$ cat src/rtl/mc_pkg.sv
// Shared encodings for the multicycle main control unit and the downstream ALU control decoder.
// Holds state codes, opcodes, aluop codes, mux-select encodings and the decode-stage dispatch.
package mc_pkg;

    typedef enum logic [3:0] {
        ST_IDLE     = 4'd0,
        ST_FETCH    = 4'd1,
        ST_DECODE   = 4'd2,
        ST_MEMADR   = 4'd3,
        ST_MEMRD    = 4'd4,
        ST_MEMWB    = 4'd5,
        ST_MEMWR    = 4'd6,
        ST_RTYPE_EX = 4'd7,
        ST_RTYPE_WB = 4'd8,
        ST_BEQ_EX   = 4'd9,
        ST_ADDI_EX  = 4'd10,
        ST_ADDI_WB  = 4'd11,
        ST_JUMP     = 4'd12,
        ST_TRAP     = 4'd13
    } state_t;

    localparam logic [5:0] OP_RTYPE = 6'b000000;
    localparam logic [5:0] OP_LW    = 6'b100011;
    localparam logic [5:0] OP_SW    = 6'b101011;
    localparam logic [5:0] OP_BEQ   = 6'b000100;
    localparam logic [5:0] OP_ADDI  = 6'b001000;
    localparam logic [5:0] OP_J     = 6'b000010;

    localparam logic [1:0] ALUOP_ADD   = 2'b00;
    localparam logic [1:0] ALUOP_SUB   = 2'b01;
    localparam logic [1:0] ALUOP_FUNCT = 2'b10;

    localparam logic [1:0] SRCB_B       = 2'b00;
    localparam logic [1:0] SRCB_FOUR    = 2'b01;
    localparam logic [1:0] SRCB_IMM     = 2'b10;
    localparam logic [1:0] SRCB_IMM_SH2 = 2'b11;

    localparam logic [1:0] PCSRC_ALU    = 2'b00;
    localparam logic [1:0] PCSRC_ALUOUT = 2'b01;
    localparam logic [1:0] PCSRC_JUMP   = 2'b10;

    // Dispatch from DECODE; anything unrecognised is trapped.
    function automatic state_t decode_dispatch(input logic [5:0] op);
        state_t nxt;
        case (op)
            OP_LW, OP_SW: nxt = ST_MEMADR;
            OP_RTYPE:     nxt = ST_RTYPE_EX;
            OP_BEQ:       nxt = ST_BEQ_EX;
            OP_ADDI:      nxt = ST_ADDI_EX;
            OP_J:         nxt = ST_JUMP;
            default:      nxt = ST_TRAP;
        endcase
        return nxt;
    endfunction

endpackage

$ cat src/rtl/mc_control.sv
// Multicycle MIPS-style main control: Moore FSM stepping fetch/decode/execute/memory/writeback,
// with memory-ready stalls and a retired-instruction counter.
module mc_control
    import mc_pkg::*;
#(
    parameter int CNT_W = 32
) (
    input  logic             clk,
    input  logic             rst_n,
    input  logic [5:0]       opcode,
    input  logic             zero,
    input  logic             mem_ready,
    output logic             pc_write,
    output logic             iord,
    output logic             mem_read,
    output logic             mem_write,
    output logic             ir_write,
    output logic             reg_dst,
    output logic             mem_to_reg,
    output logic             reg_write,
    output logic             alu_src_a,
    output logic [1:0]       alu_src_b,
    output logic [1:0]       aluop,
    output logic [1:0]       pc_src,
    output logic             instr_done,
    output logic             illegal,
    output logic [CNT_W-1:0] instr_count,
    output logic [3:0]       state_o
);

    state_t           state_q, state_d;
    logic [CNT_W-1:0] count_q, count_d;

    // Next-state selection; memory states hold until mem_ready.
    always_comb begin
        state_d = ST_IDLE;
        case (state_q)
            ST_IDLE:     state_d = ST_FETCH;
            ST_FETCH:    state_d = mem_ready ? ST_DECODE : ST_FETCH;
            ST_DECODE:   state_d = decode_dispatch(opcode);
            ST_MEMADR:   state_d = (opcode == OP_SW) ? ST_MEMWR : ST_MEMRD;
            ST_MEMRD:    state_d = mem_ready ? ST_MEMWB : ST_MEMRD;
            ST_MEMWB:    state_d = ST_FETCH;
            ST_MEMWR:    state_d = mem_ready ? ST_FETCH : ST_MEMWR;
            ST_RTYPE_EX: state_d = ST_RTYPE_WB;
            ST_RTYPE_WB: state_d = ST_FETCH;
            ST_BEQ_EX:   state_d = ST_FETCH;
            ST_ADDI_EX:  state_d = ST_ADDI_WB;
            ST_ADDI_WB:  state_d = ST_FETCH;
            ST_JUMP:     state_d = ST_FETCH;
            ST_TRAP:     state_d = ST_FETCH;
            default:     state_d = ST_IDLE;
        endcase
    end

    // State register.
    always_ff @(posedge clk or negedge rst_n) begin
        if (!rst_n) begin
            state_q <= ST_IDLE;
        end else begin
            state_q <= state_d;
        end
    end

    // Output decode from state; only ir_write, pc_write and MEMWR retire look at inputs.
    always_comb begin
        pc_write   = 1'b0;
        iord       = 1'b0;
        mem_read   = 1'b0;
        mem_write  = 1'b0;
        ir_write   = 1'b0;
        reg_dst    = 1'b0;
        mem_to_reg = 1'b0;
        reg_write  = 1'b0;
        alu_src_a  = 1'b0;
        alu_src_b  = SRCB_B;
        aluop      = ALUOP_ADD;
        pc_src     = PCSRC_ALU;
        instr_done = 1'b0;
        illegal    = 1'b0;
        case (state_q)
            ST_FETCH: begin
                mem_read  = 1'b1;
                alu_src_b = SRCB_FOUR;
                ir_write  = mem_ready;
                pc_write  = mem_ready;
            end
            ST_DECODE: begin
                alu_src_b = SRCB_IMM_SH2;
            end
            ST_MEMADR, ST_ADDI_EX: begin
                alu_src_a = 1'b1;
                alu_src_b = SRCB_IMM;
            end
            ST_MEMRD: begin
                iord     = 1'b1;
                mem_read = 1'b1;
            end
            ST_MEMWB: begin
                reg_write  = 1'b1;
                mem_to_reg = 1'b1;
                instr_done = 1'b1;
            end
            ST_MEMWR: begin
                iord       = 1'b1;
                mem_write  = 1'b1;
                instr_done = mem_ready;
            end
            ST_RTYPE_EX: begin
                alu_src_a = 1'b1;
                aluop     = ALUOP_FUNCT;
            end
            ST_RTYPE_WB: begin
                reg_write  = 1'b1;
                reg_dst    = 1'b1;
                instr_done = 1'b1;
            end
            ST_BEQ_EX: begin
                alu_src_a  = 1'b1;
                aluop      = ALUOP_SUB;
                pc_src     = PCSRC_ALUOUT;
                pc_write   = zero;
                instr_done = 1'b1;
            end
            ST_ADDI_WB: begin
                reg_write  = 1'b1;
                instr_done = 1'b1;
            end
            ST_JUMP: begin
                pc_src     = PCSRC_JUMP;
                pc_write   = 1'b1;
                instr_done = 1'b1;
            end
            ST_TRAP: begin
                illegal    = 1'b1;
                instr_done = 1'b1;
            end
            default: begin
                pc_write = 1'b0;
            end
        endcase
    end

    // Retire counter wraps freely.
    always_comb begin
        if (instr_done) begin
            count_d = count_q + {{(CNT_W-1){1'b0}}, 1'b1};
        end else begin
            count_d = count_q;
        end
    end

    // Counter register.
    always_ff @(posedge clk or negedge rst_n) begin
        if (!rst_n) begin
            count_q <= {CNT_W{1'b0}};
        end else begin
            count_q <= count_d;
        end
    end

    assign instr_count = count_q;
    assign state_o     = state_q;

endmodule

$ cat config.mk
export PLATFORM = asap7
export DESIGN_NAME = mc_control
export DESIGN_NICKNAME = d
export VERILOG_FILES = /design/src/rtl/mc_pkg.sv /design/src/rtl/mc_control.sv
export SDC_FILE = /design/constraint.sdc
export NUM_CORES = 1
export LEC_CHECK = 0
export ABC_AREA = 0
export BUFFER_PORTS_ARGS = -buffer_cell BUFx2_ASAP7_75t_R
export CAP_MARGIN = 0
export CORE_MARGIN = 1.5
export CORE_UTILIZATION = 55
export CORNER = BC
export CTS_CLUSTER_SIZE = 20
export DETAILED_ROUTE_END_ITERATION = 6
export PLACE_DENSITY = 0.83
export SYNTH_ARGS = -nofsm -noshare
export SYNTH_HDL_FRONTEND = slang
export SYNTH_SLANG_ARGS = --single-unit
$ cat constraint.sdc
# times in ps, capacitances in fF
create_clock -name clk -period 410 [get_ports clk]
set_input_delay 61.5 -clock clk [delete_from_list [all_inputs] [get_ports clk]]
set_output_delay 61.5 -clock clk [all_outputs]
set_load 1 [all_outputs]
$ cat asap7_excerpts/config.mk
# From asap7/config.mk (excerpt)
# The design's config.mk overrides what is set with ?=.
export DONT_USE_CELLS          = *x1p*_ASAP7* *xp*_ASAP7*
export DONT_USE_CELLS          += SDF* ICG*
export MIN_ROUTING_LAYER       ?= M2
export MIN_CLK_ROUTING_LAYER   ?= M4
export MAX_ROUTING_LAYER       ?= M7
$ cat asap7_excerpts/tech.lef
# From asap7/lef/asap7_tech_1x_201209.lef (excerpt)
LAYER M2
  TYPE ROUTING ;
  DIRECTION HORIZONTAL ;
  WIDTH 0.018 ;
  PITCH 0.045 0.036 ;
END M2
LAYER M3
  TYPE ROUTING ;
  DIRECTION VERTICAL ;
  PITCH 0.036 ;
  WIDTH 0.018 ;
END M3
LAYER M4
  TYPE ROUTING ;
  DIRECTION HORIZONTAL ;
  PITCH 0.048 ;
  WIDTH 0.024 ;
END M4
LAYER M5
  TYPE ROUTING ;
  DIRECTION VERTICAL ;
  PITCH 0.048 ;
  WIDTH 0.024 ;
END M5
LAYER M6
  TYPE ROUTING ;
  DIRECTION HORIZONTAL ;
  PITCH 0.064 ;
  WIDTH 0.032 ;
END M6
LAYER M7
  TYPE ROUTING ;
  DIRECTION VERTICAL ;
  PITCH 0.064 ;
  WIDTH 0.032 ;
  TYPE ROUTING ;
  DIRECTION VERTICAL ;
END M7
# From asap7/lef/asap7sc7p5t_28_R_1x_220121a.lef (excerpt)
SITE asap7sc7p5t
  CLASS CORE ;
  SIZE 0.054 BY 0.270 ;
END asap7sc7p5t
$ cat asap7_excerpts/setRC.tcl
# From asap7/setRC.tcl (excerpt)
# Resistance in kohm and capacitance in fF, per um of wire. Final timing uses extracted values instead.
set_layer_rc -layer M2 -resistance 4.62311E-02 -capacitance 1.84542E-01
set_layer_rc -layer M3 -resistance 3.63251E-02 -capacitance 1.53955E-01
set_layer_rc -layer M4 -resistance 2.03083E-02 -capacitance 1.89434E-01
set_layer_rc -layer M5 -resistance 1.93005E-02 -capacitance 1.71593E-01
set_layer_rc -layer M6 -resistance 1.18619E-02 -capacitance 1.76146E-01
set_layer_rc -layer M7 -resistance 1.25311E-02 -capacitance 1.47030E-01
set_wire_rc -signal -resistance 3.23151E-02 -capacitance 1.73323E-01
set_wire_rc -clock -resistance 5.13971E-02 -capacitance 1.44549E-01
$ cat asap7_excerpts/cells.lib
/* Excerpt of the cell library that the flow read, with its values unchanged. It holds, for a
   selection of cell families, the type with the most total area after synthesis. It also covers
   part of the worst setup path after layout. Some of that path's arcs have their delay table, in
   full. Units and nominal conditions, the same in each file, are given once. Everything else is
   left out. */
/* asap7/lib/NLDM/asap7sc7p5t_INVBUF_RVT_FF_nldm_220122.lib.gz */
library (asap7sc7p5t_INVBUF_RVT_FF_nldm_211120) {
  delay_model : table_lookup;
  capacitive_load_unit (1,ff);
  leakage_power_unit : "1pW";
  time_unit : "1ps";
  voltage_unit : "1V";
  input_threshold_pct_fall : 50;
  input_threshold_pct_rise : 50;
  nom_temperature : 0;
  nom_voltage : 0.77;
  output_threshold_pct_fall : 50;
  output_threshold_pct_rise : 50;
  slew_lower_threshold_pct_fall : 10;
  slew_lower_threshold_pct_rise : 10;
  slew_upper_threshold_pct_fall : 90;
  slew_upper_threshold_pct_rise : 90;
  operating_conditions (PVT_0P77V_0C) {
    process : 1;
    temperature : 0;
    voltage : 0.77;
  }
  lu_table_template (delay_template_7x7_x1) {
    variable_1 : input_net_transition;
    variable_2 : total_output_net_capacitance;
  }
  cell (BUFx2_ASAP7_75t_R) {
    area : 0.0729;
    pin (Y) {
      direction : output;
      function : "A";
      max_capacitance : 92.16;
      timing () {
        related_pin : "A";
        timing_sense : positive_unate;
        timing_type : combinational;
        cell_fall (delay_template_7x7_x1) {
          index_1 ("5, 10, 20, 40, 80, 160, 320");
          index_2 ("1.44, 2.88, 5.76, 11.52, 23.04, 46.08, 92.16");
          values ( \
            "13.3951, 15.6055, 19.421, 26.363, 39.8217, 66.6058, 120.096", \
            "15.033, 17.2451, 21.0313, 27.9712, 41.4448, 68.2199, 121.71", \
            "18.1586, 20.3794, 24.1683, 31.066, 44.5322, 71.325, 124.821", \
            "22.9131, 25.2633, 29.1814, 36.1697, 49.6531, 76.4239, 129.922", \
            "29.5341, 32.0679, 36.0939, 43.2757, 56.7233, 83.4518, 136.725", \
            "38.7051, 41.5085, 45.8997, 53.2235, 66.7106, 93.3994, 146.873", \
            "51.8613, 55.0698, 59.9474, 67.7138, 81.4166, 108.192, 161.789" \
          );
        }
      }
    }
    pin (A) {
      direction : input;
      capacitance : 0.577042;
      rise_capacitance : 0.577042;
      fall_capacitance : 0.576706;
    }
  }
  cell (INVx1_ASAP7_75t_R) {
    area : 0.04374;
    leakage_power () {
      value : 32.6162;
    }
    pin (Y) {
      direction : output;
      function : "!A";
      max_capacitance : 46.08;
    }
    pin (A) {
      direction : input;
      capacitance : 0.683716;
      rise_capacitance : 0.683678;
      fall_capacitance : 0.683716;
    }
  }
}
/* asap7/lib/NLDM/asap7sc7p5t_SIMPLE_RVT_FF_nldm_211120.lib.gz */
library (asap7sc7p5t_SIMPLE_RVT_FF_nldm_250407) {
  lu_table_template (delay_template_7x7) {
    variable_1 : input_net_transition;
    variable_2 : total_output_net_capacitance;
  }
  cell (AND2x2_ASAP7_75t_R) {
    area : 0.08748;
    cell_leakage_power : 91.3895;
    leakage_power () {
      value : 91.3895;
    }
    pin (Y) {
      direction : output;
      function : "(A * B)";
      max_capacitance : 92.16;
      timing () {
        related_pin : "A";
        timing_sense : positive_unate;
        timing_type : combinational;
        cell_rise (delay_template_7x7) {
          index_1 ("5, 10, 20, 40, 80, 160, 320");
          index_2 ("1.44, 2.88, 5.76, 11.52, 23.04, 46.08, 92.16");
          values ( \
            "14.6598, 17.17, 21.5001, 29.4075, 44.7369, 75.1888, 135.979", \
            "15.6383, 18.1461, 22.4705, 30.3905, 45.7243, 76.1816, 136.974", \
            "17.3846, 19.9057, 24.2429, 32.1739, 47.51, 77.9639, 138.773", \
            "19.8962, 22.4671, 26.8813, 34.9042, 50.2666, 80.7151, 141.524", \
            "23.2849, 25.939, 30.4172, 38.4643, 53.8928, 84.4278, 145.21", \
            "27.1954, 30.0272, 34.6335, 42.7842, 58.2199, 88.7112, 149.591", \
            "30.6448, 33.8535, 38.8418, 47.1981, 62.8445, 93.355, 154.276" \
          );
        }
      }
    }
    pin (A) {
      direction : input;
      capacitance : 0.565527;
      rise_capacitance : 0.565527;
      fall_capacitance : 0.554236;
    }
    pin (B) {
      direction : input;
      capacitance : 0.577011;
      rise_capacitance : 0.576139;
      fall_capacitance : 0.577011;
    }
  }
  cell (OR4x1_ASAP7_75t_R) {
    area : 0.10206;
    cell_leakage_power : 68.2901;
    leakage_power () {
      value : 68.2901;
    }
    pin (Y) {
      direction : output;
      function : "(A) + (B) + (C) + (D)";
      max_capacitance : 46.08;
    }
    pin (A) {
      direction : input;
      capacitance : 0.65693;
      rise_capacitance : 0.65693;
      fall_capacitance : 0.65538;
    }
    pin (B) {
      direction : input;
      capacitance : 0.613645;
      rise_capacitance : 0.602144;
      fall_capacitance : 0.613645;
    }
    pin (C) {
      direction : input;
      capacitance : 0.612334;
      rise_capacitance : 0.599666;
      fall_capacitance : 0.612334;
    }
    pin (D) {
      direction : input;
      capacitance : 0.630443;
      rise_capacitance : 0.61667;
      fall_capacitance : 0.630443;
    }
  }
  cell (XNOR2x2_ASAP7_75t_R) {
    area : 0.16038;
    cell_leakage_power : 154.365;
    leakage_power () {
      value : 154.365;
    }
    pin (Y) {
      direction : output;
      function : "(A * B) + (!A * !B)";
      max_capacitance : 92.16;
    }
    pin (A) {
      direction : input;
      capacitance : 1.08224;
      rise_capacitance : 1.07583;
      fall_capacitance : 1.08224;
    }
    pin (B) {
      direction : input;
      capacitance : 1.01434;
      rise_capacitance : 1.01434;
      fall_capacitance : 0.918217;
    }
  }
}
/* asap7/lib/NLDM/asap7sc7p5t_SEQ_RVT_FF_nldm_220123.lib */
library (asap7sc7p5t_SEQ_RVT_FF_nldm_220123) {
  cell (DFFASRHQNx1_ASAP7_75t_R) {
    area : 0.37908;
    leakage_power () {
      value : 190.671;
    }
    pin (QN) {
      direction : output;
      function : "IQN";
      max_capacitance : 46.08;
    }
    pin (CLK) {
      direction : input;
      capacitance : 0.503152;
      rise_capacitance : 0.503152;
      fall_capacitance : 0.502958;
    }
    pin (D) {
      direction : input;
      capacitance : 0.623429;
      rise_capacitance : 0.623429;
      fall_capacitance : 0.620511;
    }
    pin (RESETN) {
      direction : input;
      capacitance : 0.802909;
      rise_capacitance : 0.802909;
      fall_capacitance : 0.800303;
    }
    pin (SETN) {
      direction : input;
      capacitance : 1.16446;
      rise_capacitance : 1.16211;
      fall_capacitance : 1.16446;
    }
    ff (IQN,IQNN) {
      clear : "!SETN";
      clocked_on : "CLK";
      next_state : "!D";
      preset : "!RESETN";
    }
  }
}
# Use of the excerpt's cells after synthesis
[synth_cell_usage] lib_cell="DFFASRHQNx1" count=36 area_um2=13.647
[synth_cell_usage] lib_cell="XNOR2x2" count=25 area_um2=4.010
[synth_cell_usage] lib_cell="INVx1" count=41 area_um2=1.793
[synth_cell_usage] lib_cell="OR4x1" count=13 area_um2=1.327
[synth_cell_usage] lib_cell="AND2x2" count=15 area_um2=1.312
[synth_cell_usage] lib_cell="BUFx2" count=6 area_um2=0.437
[synth_cell_usage] lib_cell="types not in the excerpt (22)" count=89 area_um2=9.273
[synth_cell_usage] lib_cell="all cells" count=225 area_um2=31.799

# Worst setup path after layout, arc by arc
# With extracted wires. A load is pins plus wire; the timer also models wire resistance, so a delay can differ from the table's value at that load.
[layout_launch] path_kind="register -> output" launch_clock_arrival_ps=37.3
[layout_path_arcs] lib_cell="DFFASRHQNx1" arc="CLK->QN" edges="rise->rise" wire_delay_in_ps=0.0 in_slew_ps=22.1 output_load_fF=9.59 cell_delay_ps=71.0 t_out_ps=108.4
[layout_path_arcs] lib_cell="INVx1" arc="A->Y" edges="rise->fall" wire_delay_in_ps=0.6 in_slew_ps=68.5 output_load_fF=3.25 cell_delay_ps=23.8 t_out_ps=132.8
[layout_path_arcs] lib_cell="AND2x2" arc="A->Y" edges="fall->fall" wire_delay_in_ps=0.1 in_slew_ps=31.2 output_load_fF=6.88 cell_delay_ps=30.0 t_out_ps=162.9
[layout_path_arcs] lib_cell="OAI21x1" arc="A2->Y" edges="fall->rise" wire_delay_in_ps=0.5 in_slew_ps=22.5 output_load_fF=4.70 cell_delay_ps=21.8 t_out_ps=185.2
[layout_path_arcs] lib_cell="AND2x2" arc="A->Y" edges="rise->rise" wire_delay_in_ps=0.3 in_slew_ps=43.9 output_load_fF=13.95 cell_delay_ps=36.8 t_out_ps=222.4
[layout_path_arcs] lib_cell="INVx1" arc="A->Y" edges="rise->fall" wire_delay_in_ps=2.2 in_slew_ps=49.0 output_load_fF=0.74 cell_delay_ps=10.0 t_out_ps=234.6
[layout_path_arcs] lib_cell="BUFx2" arc="A->Y" edges="fall->fall" wire_delay_in_ps=0.0 in_slew_ps=12.9 output_load_fF=1.22 cell_delay_ps=15.6 t_out_ps=250.2
[layout_capture] arrival_time_ps=250.3 required_ps=348.5 setup_slack_ps=98.2

==> impl_results.md <==
- Status: finished clean
- Simple-Gate Fraction of Synth Area: roughly a quarter
- Violation count after the first detailed-route iteration: 48
- Pin count of the biggest net entering global routing: 37
- Dpl hpwl: roughly 500 µm
- Final worst path period share: 76.05%
- Post-synthesis xor/xnor area fraction: 15.31%
- #FFs+latches synth: 36
- Critical-path maximum fanout: 16
- Area delta synth->final: 24.76%
- Pwr Total: 0.0005569 W
- PostCTS Resize Cnt: 0
- RSZ-0062 raised after global routing: no
- # rows: 27
- PortBufs: 62
- CP Launch Type: flop
- Gr usage total: ~7.0%
- Final wirelength: 644 µm
- Clock tree sinks: 36
- Final worst setup slack: slightly below 100 ps
- # Post-CTS Setup Buffers: 0
- Global route overflow: 0
- Most common cell after layout, fill and taps aside: BUFx2
- Commonest cells after routing, fill and taps aside: BUFx2 (69), INVx1 (41), DFFASRHQNx1 (36), TIEHIx1 (36), XNOR2x2 (25)
- Syn Inst Count: 225
- Total Neg Setup Slack: 0 ps
- Vias in the first global route: 2268
- Number of nets in the layout: ~330
- CTS Buffer Depth: 2
- Core ar.: 55.11 µm²
- First-pass GRT wire length: 1032 µm
- Via density: ~6.5
- Share of layout cells above drive strength 1: between 40% and 50%
- CP Class: flop to output port
- Pre-CTS setup slack: 145.3 ps
- Worst VDD drop: a little under 0.004 V
- Largest family of logic cells by synthesized area: simple AND/OR/NAND/NOR gates
- Antenna viol nets, final: 0
- Placer congestion estimate: 0.5589
- Max Fclk: 3207 MHz
- Setup Skew: 2.687 ps
- Clock-pin slew on the worst setup and hold paths: 24 ps
- Pwr/cell area: 14040 mW/mm²
- First-pass DRT Iterations: 4
- Hold Path Class: input port to asynchronous set/reset pin
- Vias: 2452
- Leakage: 22.85 nW
- Max-Cap Viols: 0
- # DRC: 0
- Yosys warns: 1
- CTS root buf: BUFx2
- Adder-Cell Fraction of Synth Area: 0%
- Length of routed M4 wiring: 61 µm
- Worst Reg-to-Reg Cells: 6
- CP Data Required Time: around 350 ps
- Final Hold Viols: 0
- Final count of negative-setup-slack endpoints: 0
- Top Ports: 63
- Syn Area/Cell: 0.1413 µm²
- Filler Cells Inserted: roughly 310
- M3 WL post-DR: between 300 and 400 µm
- Wire per inst: between 1.5 and 2 µm
- Distinct cells, synth: 28
- Die Area: roughly 110 µm²
- Post-Syn Area: 31.80 µm²
- CTS hold repair buffers: 0
- Clock Latency Late Sink: around 38 ps
- Die W: 10.60 µm
- Initial core utilization: 57.70%
- Crit path capture type: output port
- Post-synthesis compound-gate area fraction: 9.766%
- Post-layout minimum cycle time: 311.8 ps
- H-Tree Depth: 2
- Max_slew headroom: 61.28%
- DRT M2 WL: 222 µm
- Sequential-to-total area share from yosys stat: between 40% and 50%
- CTS Buf Count: 5
- Max-slew violations: 0
- Tightest Pin Transition: 123.9 ps
- Crit path DAT: 250 ps
- Die Span Y: 10.60 µm
- # diodes: 0
- CTS tree: done
==> cells in the mapped netlist <==
cell         count  area share [%]
AOI21x1          2            0.73
OA211x2          4             1.5
OR3x4            2            0.83
AO32x1           3             1.1
DFFASRHQNx1     36              43
XNOR2x1          4             2.2
OR5x1            9             3.3
TIEHIx1          1            0.14
OR4x1           13             4.2
OR4x2            2            0.73
OR2x2            3            0.83
INVx1           41             5.6
OA21x2           3            0.96
NAND2x1          4             1.1
AND3x1           9             2.5
OR3x2            4             1.3
AND4x1           2            0.64
BUFx2            6             1.4
XOR2x2           1            0.50
XNOR2x2         25              13
INVx3            1            0.23
AO221x1          2            0.92
AND5x1           2            0.73
AND2x2          15             4.1
NOR2x1           6             1.7
OR3x1           10             2.8
OAI21x1          5             1.8
AO21x1          10             2.8
==> logic make-up after synthesis <==
kind of cell | after synthesis
and+or+nand+nor | 81
buffers and inverters | 48
DFF | 36
xor gates and xnor gates | 30
AOI/OAI and AO/OA | 29
other | 1
==> path summary, 6_finish.rpt <==
check | slack, ps | startpoint | end
min in group clk | 45 | instr_count[17] | instr_count[17]
max | 98 | state_o[0] | instr_done
min reg2reg | 45 | instr_count[17] | instr_count[17]
max reg2reg | 153 | state_o[0] | instr_count[10]
max in group asynchronous | 342 | rst_n | state_o[0]
min | 36 | rst_n | instr_count[22]
==> critical path, stage by stage, from the launching register on <==
cell,delay [ps]
DFFASRHQNx1,71
INVx1,24
AND2x2,30
OAI21x1,22
AND2x2,37
INVx1,10
BUFx2,16
==> per-layer routing <==
metal  global-route usage, %  vias up  share of wire [%]
M2                     14.32     1316                 34
M4                     2.596       50                9.5
M7                         0        -                  0
M1                         -      916                  -
M6                         0        0                  0
M5                     3.057        0                5.9
M3                     14.35      170                 50
==> layout make-up <==
type                       instances  area (µm²)  area share [%]
clock buffer                       8      0.6853           1.727
inverter                          42       1.866           4.704
multi-input combinational        140       15.80           39.84
sequential                        36       13.65           34.40
tap                               54       1.575           3.969
tie                               36       1.575           3.969
timing repair buffer              62       4.520           11.39
==> stage by stage <==
| stage | instance area [µm²] | hold slack, ps | cells | util, % |
|---|---|---|---|---|
| floorplan | 33.33 | 42.02 | 260 | - |
| global placement | 38.99 | 44.39 | 370 | 70.74 |
| detailed placement | 38.99 | 45.38 | 370 | 70.74 |
| CTS | 39.67 | 41.71 | 378 | 71.98 |
| global route | 39.67 | 37.88 | 378 | 71.98 |
| finish | 39.67 | 35.93 | 378 | 71.98 |
==> flip-flops by register name (all words and copies together), names as in the netlist <==
register and count:
state_o 4, instr_count 32
==> where the power goes <==
part	internal (W)	switching, W	leakage, nW
sequential	0.000155	0.0000427	4.40
clock	0.0000335	0.0000424	0.457
combinational	0.000151	0.000132	18.0
Note: power is estimated with default switching activity, not from simulation.
